### src/rtl/calc_pkg.sv
`default_nettype none
// ============================================================================
// Module   : calc_pkg (package)
// Purpose  : Definitions shared by the calculator blocks (cmd_interp, ALU,
//            res_fmt_tx). Holds default datapath widths, ASCII codes and the
//            result-formatter state encoding.
// Contents : CALC_WIDTH / CALC_DIGITS defaults, ASCII_* byte constants,
//            fmt_state_t (formatter FSM states), char_kind_t (kind of the
//            byte currently in flight), ascii_digit() helper.
// Revision : 1.0 - initial release
// ============================================================================
package calc_pkg;

    // Default result magnitude width and matching BCD digit count.
    // 10^CALC_DIGITS must exceed 2^CALC_WIDTH-1.
    localparam int CALC_WIDTH  = 16;
    localparam int CALC_DIGITS = 5;

    localparam logic [7:0] ASCII_0     = 8'h30;
    localparam logic [7:0] ASCII_MINUS = 8'h2D;
    localparam logic [7:0] ASCII_E     = 8'h45;
    localparam logic [7:0] ASCII_CR    = 8'h0D;
    localparam logic [7:0] ASCII_LF    = 8'h0A;

    // Encoding is visible on the debug port, so values are fixed explicitly.
    typedef enum logic [3:0] {
        ST_IDLE  = 4'd0,
        ST_CONV  = 4'd1,
        ST_SIGN  = 4'd2,
        ST_DIGIT = 4'd3,
        ST_WAIT  = 4'd4,
        ST_EOL   = 4'd5,
        ST_DONE  = 4'd6
    } fmt_state_t;

    // What the byte currently waiting for tx_done was; decides where WAIT goes.
    typedef enum logic [1:0] {
        CH_SIGN  = 2'd0,
        CH_DIGIT = 2'd1,
        CH_CR    = 2'd2,
        CH_LF    = 2'd3
    } char_kind_t;

    function automatic logic [7:0] ascii_digit(input logic [3:0] nib);
        return ASCII_0 + {4'h0, nib};
    endfunction

endpackage
`default_nettype wire

### src/rtl/bin2bcd_seq.sv
`default_nettype none
// ============================================================================
// Module   : bin2bcd_seq
// Purpose  : Iterative double-dabble binary to BCD converter, one input bit
//            per cycle, WIDTH cycles per conversion.
// Ports    : clk, rst        - clock, synchronous active-high reset
//            load            - start a conversion of din (clears BCD)
//            din [WIDTH]     - binary value, captured on load
//            busy            - conversion in progress
//            done            - high during the final conversion cycle; bcd
//                              holds the finished result from the next cycle
//            bcd [DIGITS*4]  - BCD digits, digit 0 in bits [3:0]
// Revision : 1.0 - initial release
// ============================================================================
module bin2bcd_seq
    import calc_pkg::*;
#(
    parameter int WIDTH  = CALC_WIDTH,
    parameter int DIGITS = CALC_DIGITS
) (
    input  logic                  clk,
    input  logic                  rst,
    input  logic                  load,
    input  logic [WIDTH-1:0]      din,
    output logic                  busy,
    output logic                  done,
    output logic [DIGITS*4-1:0]   bcd
);

    localparam int              CW     = (WIDTH > 1) ? $clog2(WIDTH) : 1;
    localparam logic [CW-1:0]   C_LAST = CW'(WIDTH - 1);

    logic [WIDTH-1:0]    r_sh;
    logic [CW-1:0]       r_cnt;
    logic                r_busy;
    logic [DIGITS*4-1:0] r_bcd;
    logic [DIGITS*4-1:0] w_adj;

    // Add-3 correction on every nibble >= 5 before the shift.
    generate
        for (genvar g = 0; g < DIGITS; g++) begin : g_adj
            assign w_adj[g*4 +: 4] = (r_bcd[g*4 +: 4] >= 4'd5) ?
                                     (r_bcd[g*4 +: 4] + 4'd3) : r_bcd[g*4 +: 4];
        end
    endgenerate

    always_ff @(posedge clk) begin
        if (rst) begin
            r_sh   <= '0;
            r_cnt  <= '0;
            r_busy <= 1'b0;
            r_bcd  <= '0;
        end else if (load) begin
            r_sh   <= din;
            r_cnt  <= '0;
            r_busy <= 1'b1;
            r_bcd  <= '0;
        end else if (r_busy) begin
            // BCD and the remaining binary bits shift as one register: the
            // binary MSB moves into BCD bit 0.
            {r_bcd, r_sh} <= {w_adj, r_sh} << 1;
            r_cnt         <= r_cnt + 1'b1;
            if (r_cnt == C_LAST) begin
                r_busy <= 1'b0;
            end
        end
    end

    assign busy = r_busy;
    assign done = r_busy && (r_cnt == C_LAST);
    assign bcd  = r_bcd;

endmodule
`default_nettype wire

### src/rtl/res_fmt_tx.sv
`default_nettype none
// ============================================================================
// Module   : res_fmt_tx
// Purpose  : Formats a finished ALU result as unsigned decimal ASCII ('-'
//            prefix when negative, 'E' alone on error, leading zeros
//            suppressed) and streams it to the UART TX one byte at a time.
// Ports    : clk, rst           - clock, synchronous active-high reset
//            start              - request, accepted only while rdy=1
//            res [WIDTH]        - result magnitude (captured on start)
//            neg, err           - sign / error flags (captured on start)
//            tx_done            - UART TX finished the current byte
//            data [8]           - byte to send, held until tx_done
//            tx_start           - one-cycle strobe: data valid
//            rdy                - high only in IDLE
//            debug [8]          - {state, digit_idx}
// Options  : RES_FMT_EOL_EN     - append CR LF after the last character
// Revision : 1.0 - initial release
// ============================================================================
module res_fmt_tx
    import calc_pkg::*;
#(
    parameter int WIDTH  = CALC_WIDTH,
    parameter int DIGITS = CALC_DIGITS
) (
    input  logic              clk,
    input  logic              rst,
    input  logic              start,
    input  logic [WIDTH-1:0]  res,
    input  logic              neg,
    input  logic              err,
    input  logic              tx_done,
    output logic [7:0]        data,
    output logic              tx_start,
    output logic              rdy,
    output logic [7:0]        debug
);

    fmt_state_t          r_state;
    char_kind_t          r_kind;
    logic [3:0]          r_digit_idx;
    logic                r_neg;
    logic                r_err;
    logic                r_first;

    logic                w_load;
    logic                w_conv_busy;
    logic                w_conv_done;
    logic [DIGITS*4-1:0] w_bcd;
    logic [3:0]          w_msd;
    logic [3:0]          w_cur_idx;
    logic [3:0]          w_nib;
    fmt_state_t          w_after_last;

    // Conversion is only needed for numeric results.
    assign w_load = start && (r_state == ST_IDLE) && !err;

    bin2bcd_seq #(
        .WIDTH  (WIDTH),
        .DIGITS (DIGITS)
    ) u_bin2bcd (
        .clk   (clk),
        .rst   (rst),
        .load  (w_load),
        .din   (res),
        .busy  (w_conv_busy),
        .done  (w_conv_done),
        .bcd   (w_bcd)
    );

    // Most significant non-zero digit; 0 when the whole value is zero so a
    // single '0' goes out.
    always_comb begin
        w_msd = 4'd0;
        for (int i = 0; i < DIGITS; i++) begin
            if (w_bcd[i*4 +: 4] != 4'd0) begin
                w_msd = 4'(i);
            end
        end
    end

    // The first digit of a number uses the leading-zero scan directly, since
    // BCD only becomes final on the edge that enters DIGIT.
    assign w_cur_idx = r_first ? w_msd : r_digit_idx;

    always_comb begin
        w_nib = 4'd0;
        for (int i = 0; i < DIGITS; i++) begin
            if (w_cur_idx == 4'(i)) begin
                w_nib = w_bcd[i*4 +: 4];
            end
        end
    end

`ifdef RES_FMT_EOL_EN
    assign w_after_last = ST_EOL;
`else
    assign w_after_last = ST_DONE;
`endif

    always_ff @(posedge clk) begin
        if (rst) begin
            r_state     <= ST_IDLE;
            r_kind      <= CH_SIGN;
            r_digit_idx <= 4'd0;
            r_neg       <= 1'b0;
            r_err       <= 1'b0;
            r_first     <= 1'b0;
            data        <= 8'h00;
            tx_start    <= 1'b0;
            rdy         <= 1'b1;
        end else begin
            tx_start <= 1'b0;
            case (r_state)
                ST_IDLE: begin
                    if (start) begin
                        r_neg       <= neg;
                        r_err       <= err;
                        r_digit_idx <= 4'd0;
                        rdy         <= 1'b0;
                        r_state     <= err ? ST_SIGN : ST_CONV;
                    end
                end
                ST_CONV: begin
                    if (w_conv_busy && w_conv_done) begin
                        r_first <= 1'b1;
                        r_state <= r_neg ? ST_SIGN : ST_DIGIT;
                    end
                end
                ST_SIGN: begin
                    data     <= r_err ? ASCII_E : ASCII_MINUS;
                    tx_start <= 1'b1;
                    r_kind   <= CH_SIGN;
                    r_state  <= ST_WAIT;
                end
                ST_DIGIT: begin
                    data        <= ascii_digit(w_nib);
                    tx_start    <= 1'b1;
                    r_digit_idx <= w_cur_idx;
                    r_first     <= 1'b0;
                    r_kind      <= CH_DIGIT;
                    r_state     <= ST_WAIT;
                end
                ST_WAIT: begin
                    if (tx_done) begin
                        case (r_kind)
                            CH_SIGN: begin
                                r_state <= r_err ? w_after_last : ST_DIGIT;
                            end
                            CH_DIGIT: begin
                                if (r_digit_idx == 4'd0) begin
                                    r_state <= w_after_last;
                                end else begin
                                    r_digit_idx <= r_digit_idx - 4'd1;
                                    r_state     <= ST_DIGIT;
                                end
                            end
`ifdef RES_FMT_EOL_EN
                            CH_CR:   r_state <= ST_EOL;
                            CH_LF:   r_state <= ST_DONE;
`endif
                            default: r_state <= ST_DONE;
                        endcase
                    end
                end
`ifdef RES_FMT_EOL_EN
                ST_EOL: begin
                    // CR follows the last character, LF follows CR.
                    tx_start <= 1'b1;
                    r_state  <= ST_WAIT;
                    if (r_kind == CH_CR) begin
                        data   <= ASCII_LF;
                        r_kind <= CH_LF;
                    end else begin
                        data   <= ASCII_CR;
                        r_kind <= CH_CR;
                    end
                end
`endif
                ST_DONE: begin
                    rdy     <= 1'b1;
                    r_state <= ST_IDLE;
                end
                default: begin
                    rdy     <= 1'b1;
                    r_state <= ST_IDLE;
                end
            endcase
        end
    end

    assign debug = {r_state, r_digit_idx};

endmodule
`default_nettype wire

### config.mk
export PLATFORM = asap7
export DESIGN_NAME = res_fmt_tx
export DESIGN_NICKNAME = d
export VERILOG_FILES = /design/src/rtl/calc_pkg.sv /design/src/rtl/bin2bcd_seq.sv /design/src/rtl/res_fmt_tx.sv
export SDC_FILE = /design/constraint.sdc
export NUM_CORES = 1
export LEC_CHECK = 0
export ABC_AREA = 1
export ABC_CLOCK_PERIOD_IN_PS = 260
export BUFFER_PORTS_ARGS = -buffer_cell BUFx4_ASAP7_75t_R
export CORE_MARGIN = 1.5
export CORE_UTILIZATION = 27
export CORNER = BC
export CTS_CLUSTER_DIAMETER = 40
export CTS_CLUSTER_SIZE = 20
export DETAILED_ROUTE_END_ITERATION = 8
export HOLD_SLACK_MARGIN = 2.0
export PLACE_DENSITY_LB_ADDON = 0.12
export SLEW_MARGIN = 30
export SYNTH_ARGS = -nofsm -noshare
export SYNTH_HDL_FRONTEND = slang
export SYNTH_HIERARCHICAL = 1
export SYNTH_MINIMUM_KEEP_SIZE = 0
export SYNTH_SLANG_ARGS = --single-unit
### constraint.sdc
# times in ps, capacitances in fF
create_clock -name clk -period 260 [get_ports clk]
set_input_delay 0 -clock clk [delete_from_list [all_inputs] [get_ports clk]]
set_output_delay 0 -clock clk [all_outputs]
set_load 1 [all_outputs]
* After elaboration in Yosys (flattened, before gate mapping)
Cells that the tools add are included.
Storage, ports and cells: output and inout port bits 18, logic and storage cells 109, bits in latches 0, memory bits (writable) 0, memories 0, ROM bits 0, input bits 22, register bits 64
Operators by class: bitwise operators 1, shift-type cells 0, divide/modulo/power cells 0, equality and inequality tests 15, multiplexer cells 42, reductions and logical operators 25, $mul 0, magnitude comparators 5, add/subtract/negate cells 8
Operators by type and width (number):
- $mux 4 | 20
- $mux 16 | 2
- $ge 4x3->1 const B | 5
- $add 4x2->4 const B | 4
- $eq 4x2->1 const B | 4
- $pmux 4 s4 | 1
- $pmux 8 s2 | 1
- $reduce_bool 4->1 | 4
- $logic_not 4->1 | 3
- $pmux 4 s3 | 1
- $ne 2x2->1 const B | 5
- $mux 3 | 3
- $eq 4x1->1 const B | 2
- $eq 4x3->1 const B | 2
- $mux 1 | 8
- $add 6x4->7 const A | 1
- $mux 7 | 1
- $pmux 3 s2 | 1
- $reduce_and 2->1 | 3
- $reduce_bool 2->1 | 3
- $reduce_and 5->1 | 1
- $add 4x1->4 const B | 1
- $eq 4x4->1 const B | 1
- $logic_and 1x1->1 | 4
- 13 further kinds | 15

* Logic depth before layout (Yosys ltp)
Gate-level depths: netlist of the first run.
word-level depth 14, depth in mapped cells 12, gate-level depth less buffers 12

* Modules after synthesis
Netlist of the first run, hierarchy kept.
By module, submodules not included:
- bin2bcd_seq | times used 1, area each 32.703 sq um, sequential area each 11.956 sq um, cells each 247
- res_fmt_tx | times used 1, area each 21.535 sq um, sequential area each 5.540 sq um, cells each 198

* Worst setup path after synthesis of the first run
Ideal clock, no wire load.
path type register -> register, from register u_bin2bcd.r_bcd[16] (netlist: u_bin2bcd/bcd[16]), to register data[3], buffers on the path 0, path slack 36.2 ps, arrival 209.4 ps, setup time 14.3 ps, clock period less this slack 223.8 ps, cell stages (with the launch flop) 11, required time 245.7 ps, cells stage by stage DFFHQNx1 -> INVx1 -> NOR2x1 -> NAND3x2 -> OAI21x1 -> NOR2x2 -> AND2x4 -> AOI21x1 -> NAND2x1 -> OAI21x1 -> AOI21x1
On the way: word-level cells in the longest chain between the ends 11, elaborated cells between the ends (all ways) 15, classes of those cells 1 x add/sub; 4 x eq/ne; 8 x mux; 2 x reduce/logical
Ends and longest elaborated chain:
- start: declaration | RTL line bin2bcd_seq.sv:36 | logic [DIGITS*4-1:0] r_bcd;
- start signal: assignment | RTL line bin2bcd_seq.sv:61 | {r_bcd, r_sh} <= {w_adj, r_sh} << 1;
- $reduce_bool 4->1 | RTL line res_fmt_tx.sv:75 | if (w_bcd[i*4 +: 4] != 4'd0) begin
- $mux 4 | RTL line res_fmt_tx.sv:75
- $mux 4 | RTL line res_fmt_tx.sv:83 | assign w_cur_idx = r_first ? w_msd : r_digit_idx;
- $logic_not 4->1 | RTL line res_fmt_tx.sv:88 | if (w_cur_idx == 4'(i)) begin
- $mux 4 (4 in series) | RTL line res_fmt_tx.sv:88
- $mux 4 (*) | RTL line res_fmt_tx.sv:88
- $add 6x4->7 (*) | RTL line calc_pkg.sv:45 | return ASCII_0 + {4'h0, nib};
- $pmux 8 s2 (*) | RTL line res_fmt_tx.sv:113 | case (r_state)
- end signal: assignment | RTL line res_fmt_tx.sv:130 | data <= r_err ? ASCII_E : ASCII_MINUS;
- end signal: assignment | RTL line res_fmt_tx.sv:136 | data <= ascii_digit(w_nib);
- end: declaration | RTL line res_fmt_tx.sv:32 | output logic [7:0] data,
Mark *: on every way between the ends. The rest lies on a longest branch, timed or not. The select of a mux whose other input is x is not followed. A chain may end at the register's enable or synchronous reset.

* Worst setup path after layout of the first run
from register u_bin2bcd.r_bcd[12] (netlist: u_bin2bcd/bcd[12]), to register data[3]
On the way: word-level cells in the longest chain between the ends 12, elaborated cells between the ends (all ways) 16, classes of those cells 1 x add/sub; 4 x eq/ne; 9 x mux; 2 x reduce/logical
Ends and longest elaborated chain (RTL line):
- $reduce_bool 4->1 | res_fmt_tx.sv:75
- $mux 4 (2 in series) | res_fmt_tx.sv:75
- $mux 4 | res_fmt_tx.sv:83
- $logic_not 4->1 | res_fmt_tx.sv:88
- $mux 4 (4 in series) | res_fmt_tx.sv:88
- $mux 4 (*) | res_fmt_tx.sv:88
- $add 6x4->7 (*) | calc_pkg.sv:45
- $pmux 8 s2 (*) | res_fmt_tx.sv:113
Marks and branches as above.

==> key figures, run 1 <==
Synth
  • Fraction of registers with async set/reset: 0%
  • Flop and latch count out of synthesis: 60
  • Distinct cells, synth: 33
  • Synth top cells by count: 70 x INVx1, 60 x DFFHQNx1, 48 x AO21x1, 42 x AOI21x1, 37 x NAND2x1
  • Syn. warnings: 33
  • Most frequent cell after synthesis: INVx1
  • Sequential-to-total area share from yosys stat: between 30% and 40%
  • Synth area leader: DFFHQNx1
  • Ys flop type: DFFHQNx1
  • Top cell type's share of synthesized area: between 30% and 40%
  • Avg Inst Size Synth: ~0.12 sq um
  • Synth top area cells: DFFHQNx1 32%, AOI21x1 9.0%, AO21x1 7.7%, NAND2x1 6.0%, OAI21x1 5.8%
  • Post-Syn Area: 54.24 sq um
  • Mapped Cells: 445

Floorplan
  • I/O pin cnt: 40
  • Die width: 17.17 um
  • Die height: around 17 um
  • FP Rows: 52
  • DIE AREA: a little under 300 sq um
  • Core box area: a little under 200 sq um
  • Initial cell density of the core: a little over a quarter

Global route
  • Gr busiest metal: M2
  • Largest net degree at the start of global routing: 28
  • Via count of the first global-routing pass: 3907
  • M2 usage: approximately 11%
  • Global route total overflow: 0
  • M3 usage: a little under a tenth
  • First-pass GRT wire length: around 1.8 mm
  • M4 Use GR: under 10%
  • Tot GR Track Use: between 4 and 5%

Layout
  • Core Util, Final: approximately a third
  • Final Cell Area: 66.92 sq um
  • Fill count: slightly below 1000
  • Nets@finish: 572
  • Area of the multi-input gates: 31.30 sq um
  • Synthesis-to-finish area growth: 23.39%
  • Antenna diode count: 0
  • Sequential cell area: approximately 17 sq um
  • Share of layout cells above drive strength 1: approximately 35%

Critical path
  • Crit path max-delay family: simple AND/OR/NAND/NOR gates
  • CP Capture Type: register
  • Worst path cell trace: INVx1 -> NOR2x2 -> NAND2x2 -> NOR2x1 -> OAI21x1 -> NOR2x2 -> NAND2x2 -> NOR2x1 -> NOR2x1 -> NAND2x1 -> OAI21x1 -> AOI21x1
  • Worst Setup Start Kind: register
  • Critical Path RT: between 300 and 400 ps
  • Slowest stage delay, CP: between 40 and 50 ps
  • Reg-to-reg startpoint: u_bin2bcd/bcd[12]$_SDFFE_PP0P_
  • Critical path's slowest cell: DFFHQNx1
  • CP dominant cell by count: NOR2x1
  • Critical Path Start: u_bin2bcd/bcd[12]$_SDFFE_PP0P_
  • Internal reg-to-reg setup slack: 34 ps
  • Worst r2r dst: data[3]$_SDFFE_PP0P_
  • Crit path DAT: between 200 and 300 ps
  • CP Buf/Inv Count: 1
  • WS Path Type: reg2reg
  • R2R depth: 12
  • Max FO, Critical Path: 5

Run
  • Max-cap violations: 0

Placement
  • PortBufs: 37
  • Cell Area, Placed: 60.14 sq um
  • Post-DP HPWL: 821.9 um
  • Final Wtd Congestion: 0.5376

CTS
  • PostCTS Resize Cnt: 0
  • Worst-Skew Late Latency: roughly 48 ps
  • Clock Pin Slew Worst Setup and Hold Paths: 18 ps
  • Clock tree buffer depth: 2
  • Post-CTS setup buffers: 0
  • Max H-tree Level: 3
  • Root buf cell: BUFx4
  • Clock sinks: 60
  • Total CTS buffers: 9
  • CTS tree: built

Worst hold path
  • Hold path depth: 5
  • Hold WC Path Type: in2reg
  • Hold EP: r_neg$_SDFFE_PP0P_
  • Worst hold start: neg

Pwr
  • Lkg Pwr: a little over 40 nW
  • Pwr/cell area: 25310 nW/um^2
  • VDD IR-drop max: 0.004905 V

STA
  • Slew HR: 78.09%
  • Fmax: between 4000 and 5000 MHz
  • Final min period: 226.0 ps
  • RSZ-0062 raised after global routing: no
  • Setup violators final: 0
  • Final period utilization: between 80 and 90%
  • Fin. Hold Viols: 0
  • Setup Skew: 3.543 ps
  • Slew @ Worst Pin: 70.11 ps
  • Setup TNS: 0 ps
  • Slew Viols, Final: 0

Detailed routing
  • DRT iter0 DRCs: 54
  • Wire per inst: between 1.5 and 2 um
  • DRC viols: 0
  • Final WL: 1.109 mm
  • DRT Pass-1 Iters: 2
  • Vias per inst: between 6 and 7
  • Post-route ant nets: 0
  • Via Count: 3956

Status
  • Status: complete, no violations
==> report_power, final <==
part | leakage [nW] | internal [mW] | total (mW) | switching, mW
combinational | 29.5 | 0.350 | 0.794 | 0.444
sequential | 9.76 | 0.492 | 0.568 | 0.0756
clock | 1.74 | 0.194 | 0.332 | 0.138
total | 41.0 | 1.04 | 1.69 | 0.658
==> tightest hold or removal path, stage by stage <==
cell and delay [ps]:
BUFx2 10, BUFx4 17, BUFx2 13, OA21x2 15
BUFx2 12
==> state kept, by name, indices dropped and copies added (netlist names) <==
signal           flops
r_first              1
r_state              3
u_bin2bcd/bcd       20
u_bin2bcd/r_cnt      4
r_err                1
r_digit_idx          4
data                 7
u_bin2bcd/busy       1
r_neg                1
tx_start             1
rdy                  1
u_bin2bcd/r_sh      16
==> worst max path at each step <==
stage                                 endpoint  slack [ps]  cells past startpoint
after floorplan           data[3]$_SDFFE_PP0P_          36                     10
after global placement    data[3]$_SDFFE_PP0P_          29                     12
after detailed placement  data[3]$_SDFFE_PP0P_          27                     12
after CTS                 data[3]$_SDFFE_PP0P_          33                     12
after global routing      data[3]$_SDFFE_PP0P_          23                     12
final                     data[3]$_SDFFE_PP0P_          34                     12
==> layout by cell type, fill, tap and decap left out <==
master and n:
BUFx3 10, XNOR2x2 1, BUFx2 66, NAND2x2 4, NAND3x1 4, BUFx4 46
INVx3 5, AND2x4 1, OA211x2 4, OAI21x1 27, NAND2x1 37, NOR2x2 9
AOI221x1 7, AOI211x1 9, BUFx24 1, NAND3x2 1, AO22x1 2, AND2x2 12
AND3x1 22, AO32x1 4, NOR3x1 2, INVx1 70, INVx2 5, DFFHQNx1 60
AOI21x1 42, AO22x2 1, AO221x1 1, OR4x1 2, XOR2x2 4, BUFx12 2
NOR2x1 23, AO21x1 48, TIELOx1 2, OA21x2 20
==> layout make-up <==
| cell class | count | area share [%] |
|---|---|---|
| Multi-Input combinational cell | 287 | 46.78 |
| Sequential cell | 60 | 26.14 |
| Timing Repair Buffer | 112 | 14.03 |
| Inverter | 78 | 5.338 |
| Tap cell | 104 | 4.532 |
| Clock buffer | 13 | 2.832 |
| Clock inverter | 2 | 0.2179 |
| Tie cell | 2 | 0.1307 |
==> kinds of logic (layout without fill, tap and decap cells) <==
kind of cell	Yosys count	count (layout)	synth area share (%)
other	1	2	0.08065
buffers and inverters	97	205	9.946
AOI/OAI and AO/OA	165	165	34.62
xor gates and xnor gates	5	5	1.478
DFF	60	60	32.26
and+or+nand+nor	117	117	21.61
==> through the flow <==
stage                     cells  setup WS [ps]  power (mW)  hold slack [ps]
after detailed placement    578          26.81       1.341            22.97
after floorplan             446          36.23       1.222            4.729
final                       658          34.03       1.694            6.704
after global placement      578          29.20       1.344            22.71
after CTS                   658          32.92       1.706            4.582
after global routing        658          22.70       1.760            4.604
==> routing by layer <==
metal	wire length, um	vias up
M1	-	1684
M2	501	2126
M3	523	114
M4	48	32
M5	35	0
M6	0	0
M7	0	-
==> what timing repair did <==
action / CTS / global route
hold endpoints to repair: 30 / 0
hold buffers: 65 / 0
setup endpoints to repair: 0 / 0
Power figures use the tool's default switching activity.
==> inputs of run 2 (changes only) <==
--- a/config.mk
+++ b/config.mk
@@ -19,6 +19,4 @@
 export SLEW_MARGIN = 30
 export SYNTH_ARGS = -nofsm -noshare
 export SYNTH_HDL_FRONTEND = slang
-export SYNTH_HIERARCHICAL = 1
-export SYNTH_MINIMUM_KEEP_SIZE = 0
 export SYNTH_SLANG_ARGS = --single-unit
==> run 2 against run 1 <==
Against the previous run: worst hold slack lost 0.63 ps; flip-flop and latch count is the same; final cell count shrank 5.6%; combinational power shrank 10%; power shrank 8.0%; critical path depth shrank 2; largest cell class unchanged.
==> key figures, run 2 <==
Status
  • Status: complete, no violations

Synth
  • Flop and latch count out of synthesis: 60 (unchanged)
  • Syn. warnings: 1 (-97%)
  • Sequential-to-total area share from yosys stat: 34.16% (+1.9 points)
  • Fraction of registers with async set/reset: 0% (unchanged)
  • Most frequent cell after synthesis: INVx1
  • Post-Syn Area: 51.22 sq um (-5.6%)
  • Synth top cells by count: 71 x INVx1, 60 x DFFHQNx1, 45 x OA21x2, 44 x NOR2x1, 38 x AO21x1
  • Avg Inst Size Synth: 0.1188 sq um (-2.5%)
  • Top cell type's share of synthesized area: 34.16% (+1.9 points)
  • Synth area leader: DFFHQNx1
  • Ys flop type: DFFHQNx1
  • Synth top area cells: DFFHQNx1 34%, OA21x2 9.0%, NOR2x1 7.5%, AO21x1 6.5%, INVx1 6.1%
  • XOR/XNOR Fraction of Synth Area: 0.6262% (-0.85 points)
  • Largest family of logic cells by synthesized area: compound AO/OA/AOI/OAI gates
  • Post-synthesis compound-gate area fraction: 30.71% (-3.9 points)
  • Mapped Cells: 431 (-3.1%)
  • Post-synthesis simple-gate area fraction: 24.28% (+2.7 points)
  • Distinct cells, synth: 36 (+9.1%)
  • Adder-cell area share of the yosys netlist: 0% (unchanged)

Critical path
  • CP Capture Type: register
  • WS Path Type: reg2reg
  • Max FO, Critical Path: 5 (unchanged)
  • Worst Setup Start Kind: register
  • Critical Path Start: u_bin2bcd.bcd[19]$_SDFFE_PP0P_
  • Reg-to-reg startpoint: u_bin2bcd.bcd[19]$_SDFFE_PP0P_
  • Slowest stage delay, CP: 53 ps (+4 ps)
  • Worst path cell trace: NAND2x2 -> NOR3x2 -> AOI21x1 -> NAND2x2 -> NOR2x1 -> NAND2x1 -> NAND3x1 -> OAI21x1 -> AOI21x1 -> BUFx2
  • Crit path DAT: 267 ps (-4 ps)
  • CP Buf/Inv Count: 1 (unchanged)
  • Critical Path RT: 298 ps (-7 ps)
  • Crit path max-delay family: simple AND/OR/NAND/NOR gates
  • Critical path's slowest cell: DFFHQNx1

STA
  • Slew @ Worst Pin: 91.41 ps (+21.30 ps)
  • Final min period: 229.0 ps (+2.990 ps)
  • Fmax: 4368 MHz (-1.3%)
  • Final period utilization: 88.06% (+1.2 points)
  • Setup violators final: 0 (unchanged)
  • Setup Skew: 2.835 ps (-0.7081 ps)
  • Slew HR: 71.43% (-6.7 points)
  • Hold WS: 6.078 ps (-0.6259 ps)
  • Fin. Hold Viols: 0 (unchanged)
  • Setup TNS: 0 ps (unchanged)
  • Slew Viols, Final: 0 (unchanged)
  • RSZ-0062 raised after global routing: no

Worst hold path
  • Worst hold start: start
  • Hold WC Path Type: in2reg

Layout
  • Commonest non-fill, non-tap cell in the layout: INVx1
  • Final Cell Area: 62.42 sq um (-6.7%)
  • Core Util, Final: 33.71% (about the same)
  • Sequential cell area: 17.50 sq um (unchanged)
  • Antenna diode count: 0 (unchanged)
  • Fill count: 934 (-5.1%)
  • Area of the multi-input gates: 28.49 sq um (-9.0%)
  • Max reg flops: 20 (unchanged)
  • Non-Filler Instances: 621 (-5.6%)
  • Synthesis-to-finish area growth: 21.86%
  • Nets@finish: 540 (-5.6%)
  • Share of layout cells above drive strength 1: 38.96% (+4.3 points)
  • Most frequent cells in the layout: 71 x INVx1, 60 x DFFHQNx1, 53 x BUFx2

Floorplan
  • Core box area: 185.2 sq um (-6.8%)
  • Initial cell density of the core: 27.66% (+0.36 points)
  • FP Rows: 50 (-3.8%)
  • I/O pin cnt: 40 (unchanged)
  • DIE AREA: 281.3 sq um (-4.6%)
  • Die height: 16.77 um (-2.3%)
  • Die width: 16.77 um (-2.3%)

Global route
  • Global route total overflow: 0 (unchanged)
  • First-pass GRT wire length: 1.811 mm (-1.0%)
  • Tot GR Track Use: 4.996% (+0.28 points)
  • Via count of the first global-routing pass: 3739 (-4.3%)
  • Largest net degree at the start of global routing: 41 (+46%)

Detailed routing
  • DRT iter0 DRCs: 92 (+70%)
  • Via Count: 3836 (-3.0%)
  • DRT Pass-1 Iters: 3 (+1)
  • Final WL: 1.119 mm (+0.90%)
  • Wire per inst: 1.802 um (+6.9%)
  • Post-route ant nets: 0 (unchanged)
  • DRC viols: 0 (unchanged)
  • Vias per inst: 6.177 (+2.7%)

Placement
  • PortBufs: 37 (unchanged)
  • Post-DP HPWL: 805.5 um (-2.0%)
  • Final Wtd Congestion: 0.5477 (+1.9%)
  • Cell Area, Placed: 56.82 sq um (-5.5%)
  • Placed cell count: 555 (-4.0%)

Run
  • Max-cap violations: 0 (unchanged)

CTS
  • Post-CTS setup buffers: 0 (unchanged)
  • CTS tree: built
  • Max H-tree Level: 3 (unchanged)
  • Hold Buf Count CTS: 52 (-20%)
  • Clock tree buffer depth: 2 (unchanged)
  • Root buf cell: BUFx4
  • Worst-Skew Late Latency: 46 ps (-2 ps)
  • Clock sinks: 60 (unchanged)
  • PostCTS Resize Cnt: 0 (unchanged)
  • Total CTS buffers: 9 (unchanged)
  • Clock Pin Slew Worst Setup and Hold Paths: 15 ps (-3 ps)

Pwr
  • Lkg Pwr: 39.08 nW (-4.7%)
  • VDD IR-drop max: 0.004777 V (-2.6%)
  • Pwr/cell area: 24960 nW/um^2 (-1.4%)
[run 2: cell count changes after synthesis, sizes merged, moves of 10 or more]
cell / change
OA211: +16
OA21: +25
NOR2: +14
AO21: -10
AOI21: -31
OAI21: -19
[run 2: logic make-up after synthesis]
group / count (synthesis)
AOI/OAI and AO/OA: 143
DFF: 60
buffers and inverters: 97
and+or+nand+nor: 128
other: 1
xor gates and xnor gates: 2
[run 2: routing by layer]
layer	wire length [um]	up-vias	share of wire, %	track usage [%]
M6	0	0	0	0
M2	502	2056	45	11.67
M5	52	0	4.6	2.476
M1	-	1596	-	-
M4	60	37	5.4	1.122
M3	504	147	45	9.179
M7	0	-	0	0
[run 2: where the power goes]
| part | internal, mW | total, mW | switching, mW |
|---|---|---|---|
| logic | 0.328 | 0.714 | 0.386 |
| clock network | 0.174 | 0.301 | 0.128 |
| registers | 0.476 | 0.543 | 0.0662 |
| total | 0.978 | 1.56 | 0.580 |
[run 2: path summary, 6_finish.rpt]
check | to | slack, ps | cells after the start
setup reg to reg | data[1]$_SDFFE_PP0P_ | 31 | 10
hold reg to reg | r_err$_SDFFE_PP0P_ | 40 | 1
setup / recovery | data[1]$_SDFFE_PP0P_ | 31 | 10
hold / removal | r_err$_SDFFE_PP0P_ | 6 | 5
[run 2: tightest hold or removal path: stages]
cell and delay [ps]:
BUFx2 10, BUFx4 17, AND3x1 15, INVx1 12
AOI21x1 8
[run 2: layout make-up]
type / instances / area share (%)
Inverter: 77 / 5.559
Clock buffer: 14 / 2.897
Multi-Input combinational cell: 273 / 45.64
Timing Repair Buffer: 95 / 13.06
Tap cell: 100 / 4.672
Sequential cell: 60 / 28.03
Tie cell: 2 / 0.1402
[run 2: stage by stage]
step	setup WS (ps)	total power, mW
floorplan	56.56	1.134
global placement	40.61	1.248
detailed placement	41.57	1.244
CTS	31.00	1.570
global route	20.71	1.618
finish	31.04	1.558
==> inputs of run 3 (changes only) <==
--- a/config.mk
+++ b/config.mk
@@ -16,6 +16,8 @@
 export DETAILED_ROUTE_END_ITERATION = 8
 export HOLD_SLACK_MARGIN = 2.0
 export PLACE_DENSITY_LB_ADDON = 0.12
+export RECOVER_POWER = 50
+export SKIP_LAST_GASP = 1
 export SLEW_MARGIN = 30
 export SYNTH_ARGS = -nofsm -noshare
 export SYNTH_HDL_FRONTEND = slang
==> run 3 against run 2 <==
Against the previous run: count of clock-buffer cells in the layout stayed put; cell area shrank 0.40%; die area did not move; first-iteration DRC count rose by 1.1%; sequential power about the same; critical path depth shrank 2; flip-flop and latch count did not move; combinational power down 1%; largest cell class unchanged.
==> key figures, run 3 (synthesized netlist as in run 2, its figures left out) <==
Status
  • Status: complete, no violations

CTS
  • Hold Buf Count CTS: 52 (unchanged)
  • Max H-tree Level: 3 (unchanged)
  • Clock Pin Slew Worst Setup and Hold Paths: 15 ps (about the same)
  • Clock tree buffer depth: 2 (unchanged)
  • PostCTS Resize Cnt: 0 (unchanged)
  • Total CTS buffers: 9 (unchanged)
  • Root buf cell: BUFx4
  • CTS tree: built
  • Post-CTS setup buffers: 0 (unchanged)
  • Worst-Skew Late Latency: 46 ps (about the same)
  • Clock sinks: 60 (unchanged)

Layout
  • Synthesis-to-finish area growth: 21.38%
  • Core Util, Final: 33.57% (-0.13 points)
  • Share of layout cells above drive strength 1: 38.20% (-0.77 points)
  • Commonest non-fill, non-tap cell in the layout: INVx1
  • Antenna diode count: 0 (unchanged)
  • Final Cell Area: 62.17 sq um (-0.40%)
  • Max reg flops: 20 (unchanged)
  • Nets@finish: 540 (unchanged)
  • Non-Filler Instances: 621 (unchanged)
  • Most frequent cells in the layout: 74 x INVx1, 60 x DFFHQNx1, 55 x BUFx2

STA
  • Fin. Hold Viols: 0 (unchanged)
  • Setup Skew: 2.859 ps (+0.02402 ps)
  • Slew HR: 71.37% (about the same)
  • Setup TNS: 0 ps (unchanged)
  • RSZ-0062 raised after global routing: no
  • Hold WS: 5.945 ps (-0.1334 ps)
  • Final period utilization: 88.30% (+0.24 points)
  • Setup violators final: 0 (unchanged)
  • Slew Viols, Final: 0 (unchanged)
  • Worst setup margin: 30.41 ps (-0.6227 ps)
  • Fmax: 4356 MHz (-0.27%)
  • Final min period: 229.6 ps (+0.6227 ps)
  • Slew @ Worst Pin: 91.63 ps (+0.2177 ps)

Global route
  • Tot GR Track Use: 4.996% (unchanged)
  • Largest net degree at the start of global routing: 41 (unchanged)
  • Global route total overflow: 0 (unchanged)
  • Via count of the first global-routing pass: 3739 (unchanged)
  • First-pass GRT wire length: 1.811 mm (unchanged)

Pwr
  • Power consumption: 1.546 mW (-0.73%)
  • Pwr/cell area: 24870 nW/um^2 (-0.33%)
  • Lkg Pwr: 38.76 nW (-0.82%)
  • VDD IR-drop max: 0.004681 V (-2.0%)

Placement
  • Cell Area, Placed: 56.82 sq um (unchanged)
  • PortBufs: 37 (unchanged)
  • Final Wtd Congestion: 0.5477 (unchanged)
  • Post-DP HPWL: 805.5 um (unchanged)
  • Placed cell count: 555 (unchanged)
  • Pre-CTS setup slack: 41.57 ps (unchanged)

Detailed routing
  • DRT Pass-1 Iters: 2 (-1)
  • DRC viols: 0 (unchanged)
  • Final WL: 1.121 mm (+0.18%)
  • Vias per inst: 6.126 (-0.83%)
  • Post-route ant nets: 0 (unchanged)
  • DRT iter0 DRCs: 93 (+1.1%)
  • Wire per inst: 1.805 um (+0.18%)
  • Via Count: 3804 (-0.83%)

Floorplan
  • Core box area: 185.2 sq um (unchanged)
  • FP Rows: 50 (unchanged)
  • Die width: 16.77 um (unchanged)
  • Initial cell density of the core: 27.66% (unchanged)
  • I/O pin cnt: 40 (unchanged)
  • DIE AREA: 281.3 sq um (unchanged)
  • Die height: 16.77 um (unchanged)

Run
  • Max-cap violations: 0 (unchanged)

Critical path
  • Crit path DAT: 267 ps (about the same)
  • Critical Path RT: 298 ps (about the same)
  • WS Path Type: reg2reg
  • Worst Setup Start Kind: register
  • CP Capture Type: register
  • Critical Path Start: r_state[2]$_SDFFE_PP0P_
  • Max FO, Critical Path: 8 (+3)
  • Reg-to-reg startpoint: r_state[2]$_SDFFE_PP0P_

Worst hold path
  • Worst hold start: start
  • Hold WC Path Type: in2reg
-- run 3: cell count changes in the layout (fill, tap and decap cells not counted) --
cell / before / now
INVx1: 71 / 74
INVx2: 5 / 2
BUFx2: 53 / 55
BUFx3: 5 / 3
AND2x2: 8 / 9
AND2x4: 1 / 0
AND3x1: 18 / 19
AND3x4: 1 / 0
-- run 3: final timing paths --
kind / endpoint / slack [ps] / depth (start not counted)
worst max register to register: r_digit_idx[2]$_SDFFE_PP0P_ / 30 / 8
worst min register to register: r_err$_SDFFE_PP0P_ / 40 / 1
worst min-delay path: r_err$_SDFFE_PP0P_ / 6 / 5
worst max-delay path: r_digit_idx[2]$_SDFFE_PP0P_ / 30 / 8
-- run 3: where the power goes --
group	switching (mW)	internal (mW)
clock	0.128	0.174
sequential	0.0637	0.476
combinational	0.384	0.321
total	0.576	0.971
-- run 3: worst max-delay path: stages (launching register included) --
cell and delay (ps):
DFFHQNx1 56, INVx1 32, AND3x1 43, AOI22x1 18, OAI21x1 10, AOI21x1 15, INVx2 13, OA21x2 18
OA21x2 15
-- run 3: cell type report --
cell class / instances / area (sq um)
Inverter: 77 / 3.426
Multi-Input combinational cell: 273 / 28.31
Clock buffer: 14 / 1.808
Tap cell: 100 / 2.916
Tie cell: 2 / 0.08748
Sequential cell: 60 / 17.50
Fill cell: 937 / 123.0
Timing Repair Buffer: 95 / 8.121
-- run 3: metal layers --
| layer | GRT usage, % | wire, um | up-vias |
|---|---|---|---|
| M2 | 11.67 | 503 | 2035 |
| M3 | 9.179 | 506 | 137 |
| M7 | 0 | 0 | - |
| M1 | - | - | 1596 |
| M6 | 0 | 0 | 0 |
| M4 | 1.122 | 59 | 36 |
| M5 | 2.476 | 52 | 0 |
